`src/rtl/pipe_stage_reg.sv`:
```
// Flow-controlled WIDTH-bit pipeline stage register with synchronous flush.
// Define PIPE_STAGE_SKID_EN to add a skid entry so that in_ready comes from a flop.
module pipe_stage_reg #(
  parameter int              WIDTH       = 32,
  parameter logic [WIDTH-1:0] RESET_VALUE = '0
) (
  input  logic             clk,
  input  logic             rst,
  input  logic             in_valid,
  output logic             in_ready,
  input  logic [WIDTH-1:0] in_data,
  output logic             out_valid,
  input  logic             out_ready,
  output logic [WIDTH-1:0] out_data,
  input  logic             flush,
  output logic [1:0]       count
);

  // Handshake: a beat moves on a rising edge when valid & ready are both high;
  // valid never waits on ready, and a held beat keeps its data stable.
  typedef enum logic [1:0] {
    ST_EMPTY = 2'd0,
    ST_BUSY  = 2'd1
`ifdef PIPE_STAGE_SKID_EN
    ,
    ST_FULL  = 2'd2
`endif
  } state_t;

  state_t           state_q, state_d;
  logic [WIDTH-1:0] main_q, main_d;
  logic             out_valid_q, out_valid_d;
  logic             fire_in, fire_out;

`ifdef PIPE_STAGE_SKID_EN
  logic [WIDTH-1:0] skid_q, skid_d;
  logic             in_ready_q, in_ready_d;
  logic [1:0]       count_q, count_d;

  assign in_ready = in_ready_q;
  assign count    = count_q;
`else
  assign in_ready = !out_valid_q | out_ready;
  assign count    = {1'b0, out_valid_q};
`endif

  assign fire_in   = in_valid & in_ready;
  assign fire_out  = out_valid_q & out_ready;
  assign out_valid = out_valid_q;
  assign out_data  = main_q;

  always_comb begin
    state_d = state_q;
    main_d  = main_q;
`ifdef PIPE_STAGE_SKID_EN
    skid_d  = skid_q;
`endif
    if (flush) begin
      // Squash wins; any accepted input beat is dropped without loading data.
      state_d = ST_EMPTY;
    end else begin
      case (state_q)
        ST_EMPTY: begin
          if (fire_in) begin
            main_d  = in_data;
            state_d = ST_BUSY;
          end
        end
        ST_BUSY: begin
          if (fire_in && fire_out) begin
            main_d = in_data;
          end else if (fire_in) begin
`ifdef PIPE_STAGE_SKID_EN
            skid_d  = in_data;
            state_d = ST_FULL;
`endif
          end else if (fire_out) begin
            state_d = ST_EMPTY;
          end
        end
`ifdef PIPE_STAGE_SKID_EN
        ST_FULL: begin
          if (out_ready) begin
            main_d  = skid_q;
            state_d = ST_BUSY;
          end
        end
`endif
        default: state_d = ST_EMPTY;
      endcase
    end

    out_valid_d = (state_d != ST_EMPTY);
`ifdef PIPE_STAGE_SKID_EN
    in_ready_d = (state_d != ST_FULL);
    case (state_d)
      ST_BUSY: count_d = 2'd1;
      ST_FULL: count_d = 2'd2;
      default: count_d = 2'd0;
    endcase
`endif
  end

  always_ff @(posedge clk or posedge rst) begin
    if (rst) begin
      state_q     <= ST_EMPTY;
      main_q      <= RESET_VALUE;
      out_valid_q <= 1'b0;
    end else begin
      state_q     <= state_d;
      main_q      <= main_d;
      out_valid_q <= out_valid_d;
    end
  end

`ifdef PIPE_STAGE_SKID_EN
  always_ff @(posedge clk or posedge rst) begin
    if (rst) begin
      skid_q     <= RESET_VALUE;
      in_ready_q <= 1'b1;
      count_q    <= 2'd0;
    end else begin
      skid_q     <= skid_d;
      in_ready_q <= in_ready_d;
      count_q    <= count_d;
    end
  end
`endif

endmodule

```
`config.mk`:
```
export PLATFORM = asap7
export DESIGN_NAME = pipe_stage_reg
export DESIGN_NICKNAME = d
export VERILOG_FILES = /design/src/rtl/pipe_stage_reg.sv
export SDC_FILE = /design/constraint.sdc
export NUM_CORES = 1
export LEC_CHECK = 0
export BUFFER_PORTS_ARGS = -buffer_cell BUFx4_ASAP7_75t_R
export CORE_ASPECT_RATIO = 1.2
export CORE_MARGIN = 0.75
export CORE_UTILIZATION = 49
export CORNER = TC
export CTS_CLUSTER_SIZE = 40
export DETAILED_ROUTE_END_ITERATION = 12
export PLACE_DENSITY = 0.8
export SYNTH_ARGS = -nofsm -noshare
export SYNTH_HDL_FRONTEND = slang
export SYNTH_SLANG_ARGS = --single-unit
```
`constraint.sdc`:
```
# times in ps, capacitances in fF
create_clock -name clk -period 230 [get_ports clk]
set_clock_uncertainty 15 [all_clocks]
set_input_delay 0 -clock clk [delete_from_list [all_inputs] [get_ports clk]]
set_output_delay 0 -clock clk [all_outputs]
set_load 1 [all_outputs]
```
=== Word level (Yosys, flattened, before mapping) ===
Cells that the tools add are included.

* Input bits: 37
* Register bits: 35
* Output and inout bits: 36

* Bitwise logic cells: 4
* Eq/ne operators: 3
* Reductions and logical operators: 6
* Mux-type cells: 9

{| class="wikitable"
|+ Operator list
! operator !! count
|-
| $mux 32 || 2
|-
| $pmux 32 s2 || 1
|-
| $mux 2 || 5
|-
| $ne 2x2->1 const B || 2
|-
| $pmux 2 s2 || 1
|-
| $reduce_and 4->1 || 1
|-
| $reduce_bool 2->1 || 2
|-
| $and 1x1->1 || 2
|-
| $eq 2x1->1 const B || 1
|-
| $logic_not 2->1 || 1
|-
| $logic_and 1x1->1 || 1
|-
| $logic_not 1->1 || 1
|-
| $not 1->1 || 1
|-
| $or 1x1->1 || 1
|}

=== Longest topological paths before layout ===
Gate-level depths: netlist of the first run.

* Word-level depth: 8
* Mapped depth: 4

=== Worst setup path after synthesis of the first run ===
OpenSTA, ideal clock, no wires.

* Kind: register -> register
* Start point: register state_q[0]
* End point: register main_q[10] (netlist: out_data[10])
* Arrival: 178.7 ps
* Library setup time: 8.3 ps
* Slack: 28.0 ps
* Data required time: 206.7 ps
* Cell stages (with the launch flop): 5
* Cells stage by stage: DFFASRHQNx1 > NOR2x2 > BUFx2 > OR4x1 > OA21x2

* Cells in the longest elaborated chain, start to end: 3

{| class="wikitable"
|+ RTL lines
! item !! line !! RTL
|-
| start, declared || 30 || <nowiki>state_t state_q, state_d;</nowiki>
|-
| start signal, assigned || 110 || <nowiki>state_q <= state_d;</nowiki>
|-
| $eq 2x1->1 or $logic_not 2->1 (tied branches) || 62 || <nowiki>case (state_q)</nowiki>
|-
| $ne 2x2->1 (no line) or $reduce_bool 2->1 (tied branches) || n/a ||
|-
| $reduce_and 4->1 (no line) || n/a ||
|-
| end signal, assigned || 111 || <nowiki>main_q <= main_d;</nowiki>
|-
| end, declared || 31 || <nowiki>logic [WIDTH-1:0] main_q, main_d;</nowiki>
|}

Parallel ways exist; a longest one is shown, timed or not.
A chain may end at the register's enable or synchronous reset.

=== Worst setup path in the final report of the first run ===
* Start point: register state_q[0]
* End point: register main_q[19] (netlist: out_data[19])

The elaborated chain is that of the path after synthesis.

==> results.cfg, run 1 <==
[yosys]
yosysUniqueCellTypes = 12
synth_top_cell_by_area = DFFASRHQNx1
syn_area_per_cell_um2 = 0.146
synth.area.top_cells = DFFASRHQNx1 (56%), OA21x2 (15%), OR4x1 (14%)
synth_area_um2 = 22.4
synth_top_area_share_pct = 55.9
synthCells = 153
yosysWarnings = 1
ys_ff_latch = 33
seq_area_frac_synth_pct = 55.9

[final_layout]
regArea_um2 = 12.5
num_antenna_cells = 0
final_common_cell = BUFx4
drive_gt1_share_pct = 58.7
synthToLayoutAreaGrowth_pct = 67.4
design_area_um2 = 37.5
multi_input_area_um2 = 6.93
layout_common_cells = BUFx4 (71), BUFx2 (69), INVx1 (36)
n_fill_cell = 191
instances_no_fill = 376
fin_nets = 358

[timing]
hold_viol = 0
rsz0062_at_grt = false
fin_setup_tns_ps = 0
holdWs_ps = 1.54
finalCriticalPeriod_ps = 222
finalMaxSlewViolations = 0
maxSlewHeadroom_pct = 66.5
period_share_pct = 96.7
setup_violations = 0
fmax_ghz = 4.50
worstMarginPinSlew_ps = 107

[cts]
htreeDepth = 2
clockBufferDepth = 2
cts_num_sinks = 33
cts_resized = 0
cts_buffers = 5
clkTransAtPathRegs_ps = 30
cts_tree = done
clk_latency_ps = 51
cts_root_buf = BUFx2

[routing]
wire_per_inst_um = 1.48
dr.pass1.iters = 4
route.m4.wl_um = 65
final_antenna_net_count = 0
drcViolationCount = 0
wl_m3_um = 287
vias = 2139
drt-vias-per-instance = 5.69
wl_m2_um = 169
totalWireLength_um = 558
drtIter0Drc = 54

[global_route]
track_usage_pct = 10.6
grt_pass1_wl_um = 908
grt_overflow = 0
grt_max_degree = 34
grt_pass1_vias = 2102

[place]
io_buffers = 71
gp_congestion = 0.499
dp.cells = 303
placed_cell_area_um2 = 32.0
dp_hpwl_um = 353

[worst_setup_path]
reg2reg_to = out_data[19]
r2r_slack_ps = 8
worstPathRequired_ps = 251
worstSetupStartpointType = register
reg2reg_depth = 4
worstReg2RegStart = state_q[0]
max_stage_delay_ps = 73
crit_arrival_ps = 243
cpMostUsedCell = BUFx3
cp-end-kind = register
critPathTopFamily = flip-flops
crit_chain = BUFx3 -> OA211x2 -> BUFx3 -> OA21x2
path_buf_inv = 2
path_max_fanout = 18
cpMaxStageDelayCell = DFFASRHQNx1
crit_type = reg -> reg

[floorplanning]
rows = 27
fp.dieH_um = 8.91
io_pins = 73
die-area_um2 = 68.3
die_x_um = 7.67
start_util_pct = 49.9
core_um2 = 44.9

[flow_run]
drv_cap = 0

[power]
p_int_mw = 0.326
p_clk_share_pct = 21.9
switching_share_pct = 28.2
p_switching_mw = 0.128
comb_power_share_pct = 36.2
leakagePower_nw = 28.4
p_seq_share_pct = 41.9
power_density_nw_per_um2 = 12100
total_power_mw = 0.454
peakVddDrop_uv = 2930

[min_path]
hold_depth = 4
whs_endpoint = out_data[0]
hold_class = in -> reg
hp-start = in_data[0]

[outcome]
status = finished, final reports clean
flip-flops by register name, summed over array words and instances (netlist names):
name,flops
out_data,32
state_q,1
cells by family (layout without fill, tap and decap cells):
logic type | count (synthesis) | after routing | synth area share, %
buffers and inverters | 51 | 188 | 12.8
AOI/OAI and AO/OA | 34 | 34 | 15.6
DFF | 33 | 33 | 55.9
and+or+nand+nor | 33 | 33 | 15.4
other | 2 | 34 | 0.391
Yosys cell counts:
master and instances:
BUFx6f 3, INVx1 36, DFFASRHQNx1 33, OA211x2 1, OR4x2 2, BUFx2 11
TIEHIx1 1, TIELOx1 1, INVx2 1, NOR2x2 1, OA21x2 33, OR4x1 30
stage by stage:
stage / utilization (%) / worst slack (ps)
global placement: 71.4 / 20.4
global route: 83.6 / 0.258
finish: 83.6 / 7.64
CTS: 81.9 / 8.93
floorplan: - / 28.0
detailed placement: 71.4 / 17.9
final cells by class:
| class | count | area share, % |
|---|---|---|
| inverter | 37 | 4.35 |
| sequential | 33 | 33.4 |
| timing repair buffer | 143 | 33.8 |
| multi-input combinational | 67 | 18.5 |
| tie | 34 | 3.97 |
| clock inverter | 1 | 0.194 |
| tap | 54 | 4.20 |
| clock buffer | 7 | 1.63 |
how the worst max path moves through the flow:
stage | start | end | slack, ps | depth (start not counted)
2_1_floorplan | state_q[0] | out_data[10] | 28 | 4
3_3_place_gp | state_q[0] | out_data[8] | 20 | 4
3_5_place_dp | state_q[0] | out_data[13] | 18 | 4
4_1_cts | state_q[0] | out_data[2] | 9 | 4
5_1_grt | state_q[0] | in_ready | 0.3 | 4
6_report | state_q[0] | out_data[19] | 8 | 4
worst reg2reg max path, stage delays in order, from the launching register on:
cell	delay, ps
DFFASRHQNx1	73
BUFx3	25
OA211x2	28
BUFx3	34
OA21x2	33
power groups by stage:
stage               registers (mW)  logic, mW  clock network, mW
floorplan                    0.194     0.0762                  0
global placement             0.194      0.144                  0
detailed placement           0.195      0.144                  0
CTS                          0.190      0.161              0.101
global route                 0.191      0.172              0.107
finish                       0.190      0.164             0.0996
routing by layer:
metal	track usage, %	vias up	part of all wire (%)
M6	0	0	0
M2	19.7	1121	30
M5	4.82	0	6.5
M7	0	-	0
M1	-	806	-
M3	22.7	160	51
M4	4.62	52	12
repair_timing:
| item | in CTS | in global routing |
|---|---|---|
| hold buffers | 53 | 10 |
| setup endpoints to repair | 1 | 0 |
| setup buffers | 2 | 0 |
| hold endpoints to repair | 66 | 10 |
Power figures use the tool's default switching activity.
==> run 2: changes to the inputs <==
--- a/config.mk
+++ b/config.mk
@@ -6,7 +6,6 @@
 export NUM_CORES = 1
 export LEC_CHECK = 0
 export BUFFER_PORTS_ARGS = -buffer_cell BUFx4_ASAP7_75t_R
-export CORE_ASPECT_RATIO = 1.2
 export CORE_MARGIN = 0.75
 export CORE_UTILIZATION = 49
 export CORNER = TC
==> results.cfg, run 2 (synthesis results as in run 1) <==
[routing]
drcViolationCount = 0
drtIter0Drc = 30
totalWireLength_um = 548
wl_m3_um = 270
route.m4.wl_um = 60
wire_per_inst_um = 1.57
top_layer_used = M5
final_antenna_net_count = 0
wl_m2_um = 180
drt-vias-per-instance = 5.73
vias = 2006
dr.pass1.iters = 2

[final_layout]
largest_reg_flops = 32
drive_gt1_share_pct = 56.0
layout_common_cells = BUFx4 (71), BUFx2 (50), INVx1 (36)
num_antenna_cells = 0
fin_util_pct = 82.0
fin_nets = 339
synthToLayoutAreaGrowth_pct = 60.2
final_common_cell = BUFx4
design_area_um2 = 35.9

[worst_setup_path]
reg2reg_depth = 4
worstSetupStartpointType = register
cp.depth = 4
path_buf_inv = 1
worstPathRequired_ps = 260
cp-end-kind = register
reg2reg_to = out_data[25]
r2r_slack_ps = 9
cpMaxStageDelayCell = DFFASRHQNx1
critPathTopFamily = flip-flops
worstReg2RegStart = state_q[0]
crit_arrival_ps = 251
worstSetupEndpoint = out_data[25]
crit_chain = NOR2x2 -> BUFx6f -> OR4x1 -> OA21x2
path_max_fanout = 18
crit_type = reg -> reg
max_stage_delay_ps = 75
startpoint = state_q[0]

[cts]
cts_root_buf = BUFx2
cts_setup_buffers = 0
htreeDepth = 2
clockBufferDepth = 2
cts_buffers = 5
clkTransAtPathRegs_ps = 29
clk_latency_ps = 50
cts_tree = done
cts_num_sinks = 33

[place]
pre_cts_ws_ps = 15.7
dp_hpwl_um = 365
placed_cell_area_um2 = 32.0
io_buffers = 71
gp_congestion = 0.507

[global_route]
track_usage_pct = 10.6
grt_pass1_wl_um = 888
grt_max_degree = 34
grt_pass1_vias = 2003
grt_overflow = 0

[power]
peakVddDrop_uv = 2750
leakagePower_nw = 27.0
total_power_mw = 0.441
power_density_nw_per_um2 = 12300

[floorplanning]
core_um2 = 43.7
die_x_um = 8.26
start_util_pct = 51.2
fp.dieH_um = 8.26
die-area_um2 = 68.2
rows = 24
io_pins = 73

[timing]
rsz0062_at_grt = false
fin_ws_ps = 8.98
hold_viol = 0
fin_setup_tns_ps = 0
worstMarginPinSlew_ps = 102
maxSlewHeadroom_pct = 68.2
fmax_ghz = 4.52
period_share_pct = 96.1
finalMaxSlewViolations = 0
finalCriticalPeriod_ps = 221
setup_violations = 0

[outcome]
status = finished, final reports clean

[flow_run]
drv_cap = 0

[min_path]
hold_class = in -> reg
hp-start = in_data[23]
run 2: changes by cell type in the layout (fill, tap and decap cells not counted), sizes merged:
cell,change
BUF,-19
INV,-1
run 2: worst min-delay path by stage:
stage,to,slack [ps],cells past startpoint
2_1_floorplan,state_q[0],-8,2
3_3_place_gp,state_q[0],18,3
3_5_place_dp,state_q[0],18,3
4_1_cts,out_data[13],1,4
5_1_grt,out_data[23],0.03,4
6_report,out_data[23],2,4
run 2: final cells by class:
class	instances	area (um^2)
clock buffers	7	0.612
repair buffers	124	11.3
flip-flops and latches	33	12.5
tie cells	34	1.49
fillers	217	7.87
well taps	48	1.40
multi-input cells	67	6.93
inverters	37	1.63
run 2: per-layer routing:
layer | track usage (%) | vias to the layer above
M7 | 0 | -
M6 | 0 | 0
M5 | 4.92 | 0
M4 | 3.51 | 47
M3 | 22.3 | 161
M2 | 20.9 | 1031
M1 | - | 767
run 2: repair_timing:
item / CTS / global route
hold buffers: 41 / 3
gates resized for setup: 0 / 0
hold endpoints to repair: 66 / 3
run 2: report_power, final:
group	internal, mW	switching, mW	leakage, nW	total (mW)
Clock	0.0409	0.0513	0.648	0.0922
Combinational	0.0976	0.0616	20.2	0.159
Sequential	0.182	0.00808	6.20	0.190
Total	0.320	0.121	27.0	0.441
run 2: worst register-to-register path, stage by stage (launching register included):
cell and delay (ps):
DFFASRHQNx1 75, NOR2x2 32, BUFx6f 33, OR4x1 43, OA21x2 19
run 2: stage by stage:
step,hold slack [ps],std cells
after floorplan,-7.96,185
after global placement,17.7,299
after detailed placement,17.6,299
after CTS,1.01,347
after global routing,0.0322,350
final,2.06,350
==> run 3: changes to the inputs <==
--- a/config.mk
+++ b/config.mk
@@ -11,7 +11,7 @@
 export CORNER = TC
 export CTS_CLUSTER_SIZE = 40
 export DETAILED_ROUTE_END_ITERATION = 12
-export PLACE_DENSITY = 0.8
+export PLACE_DENSITY_LB_ADDON = 0.05
 export SYNTH_ARGS = -nofsm -noshare
 export SYNTH_HDL_FRONTEND = slang
 export SYNTH_SLANG_ARGS = --single-unit
==> results.cfg, run 3 (synthesis results as in run 1) <==
[worst_setup_path]
worstSetupStartpointType = register
critPathTopFamily = flip-flops
cp-end-kind = register
crit_chain = BUFx3 -> OA211x2 -> BUFx3 -> OA21x2
cpMaxStageDelayCell = DFFASRHQNx1
reg2reg_to = out_data[27]
max_stage_delay_ps = 72
cpMostUsedCell = BUFx3
path_max_fanout = 15
crit_arrival_ps = 246
crit_type = reg -> reg
path_buf_inv = 2
reg2reg_depth = 4
worstPathRequired_ps = 251
worstReg2RegStart = state_q[0]
r2r_slack_ps = 6

[final_layout]
synthToLayoutAreaGrowth_pct = 70.8
multi_input_area_um2 = 6.93
fin_nets = 364
drive_gt1_share_pct = 59.5
n_fill_cell = 185
final_common_cell = BUFx4
num_antenna_cells = 0
regArea_um2 = 12.5
layout_common_cells = BUFx4 (72), BUFx2 (69), INVx1 (36)
largest_reg_flops = 32

[timing]
fin_ws_ps = 5.64
fmax_ghz = 4.46
finalMaxSlewViolations = 0
setup_violations = 0
hold_viol = 0
holdWs_ps = 1.51
period_share_pct = 97.5
finalCriticalPeriod_ps = 224
worstMarginPinSlew_ps = 97.5
maxSlewHeadroom_pct = 69.5

[routing]
dr.pass1.iters = 2
totalWireLength_um = 572
drcViolationCount = 0
drtIter0Drc = 21
final_antenna_net_count = 0
drt-vias-per-instance = 5.66
wire_per_inst_um = 1.52
vias = 2127

[floorplanning]
core_um2 = 43.7
fp.dieH_um = 8.26
die-area_um2 = 68.2
rows = 24
io_pins = 73
start_util_pct = 51.2
die_x_um = 8.26

[place]
dp_hpwl_um = 339
pre_cts_ws_ps = 24.0
gp_congestion = 0.527
io_buffers = 71

[cts]
clockBufferDepth = 2
clk_latency_ps = 51
cts_root_buf = BUFx2
cts_num_sinks = 33
clkTransAtPathRegs_ps = 32
cts_buffers = 5
htreeDepth = 2
cts_tree = done

[outcome]
status = finished, final reports clean

[global_route]
grt_max_degree = 34
track_usage_pct = 10.1
grt_pass1_vias = 2060
grt_pass1_wl_um = 866
grt_overflow = 0

[flow_run]
drv_cap = 0

[min_path]
hold_depth = 4
hold_class = in -> reg
whs_endpoint = out_data[24]
hp-start = in_data[24]

[power]
power_density_nw_per_um2 = 12700
p_int_mw = 0.355
p_switching_mw = 0.129
peakVddDrop_uv = 2930
p_seq_share_pct = 39.2
switching_share_pct = 26.7
leakagePower_nw = 30.1
p_clk_share_pct = 26.0
comb_power_share_pct = 34.7
==> run 3: changes by cell type in the layout (fill, tap and decap cells not counted), sizes merged <==
cell,change
BUF,+26
==> run 3: worst max-delay path by stage <==
stage / start / endpoint / slack, ps / depth (start not counted)
6_report: state_q[0] / out_data[27] / 6 / 4
5_1_grt: state_q[0] / out_data[27] / -2 / 4
4_1_cts: state_q[0] / in_ready / 3 / 4
3_5_place_dp: state_q[0] / out_data[6] / 24 / 4
3_3_place_gp: state_q[0] / out_data[6] / 28 / 4
2_1_floorplan: state_q[0] / out_data[10] / 28 / 4
==> run 3: worst reg2reg max path, stage delays in order (launching register included) <==
cell and delay (ps):
DFFASRHQNx1 72, BUFx3 26, OA211x2 30, BUFx3 33
OA21x2 33
==> run 3: power groups by stage <==
stage	Sequential [mW]	Combinational [mW]	Clock, mW
floorplan	0.194	0.0762	0
global placement	0.194	0.145	0
detailed placement	0.194	0.145	0
CTS	0.190	0.158	0.126
global route	0.191	0.176	0.131
finish	0.190	0.168	0.126
==> run 3: cell type report <==
class,instances,share of cell area [%]
repair buffers,149,35.0
inverters,37,4.27
flip-flops and latches,33,32.7
multi-input cells,67,18.1
well taps,48,3.66
clock buffers,8,2.40
tie cells,34,3.89
==> run 3: layer usage <==
layer,vias up,track usage (%),part of all wire (%),wire length [um]
M4,48,4.49,11,61
M6,0,0,0,0
M5,0,4.40,5.2,30
M3,167,21.5,51,291
M1,818,-,-,-
M2,1094,19.0,33,188
M7,-,0,0,0
==> run 3: what timing repair did <==
action,CTS,global route
setup endpoints to repair,1,1
pin swaps,0,1
endpoints found under the hold margin,66,22
setup buffers,1,4
hold buffers,42,22
resized for setup,0,1
gates cloned,0,1
==> run 3: metrics by stage <==
step / utilization, % / power (mW) / instances / cell area [um^2] / setup TNS (ps)
finish: 87.5 / 0.484 / 376 / 38.3 / 0
CTS: 82.5 / 0.474 / 349 / 36.1 / 0
global route: 87.5 / 0.498 / 376 / 38.3 / -2.45
detailed placement: 73.2 / 0.340 / 298 / 32.0 / 0
floorplan: - / 0.270 / 185 / 23.8 / 0
global placement: 73.2 / 0.339 / 298 / 32.0 / 0
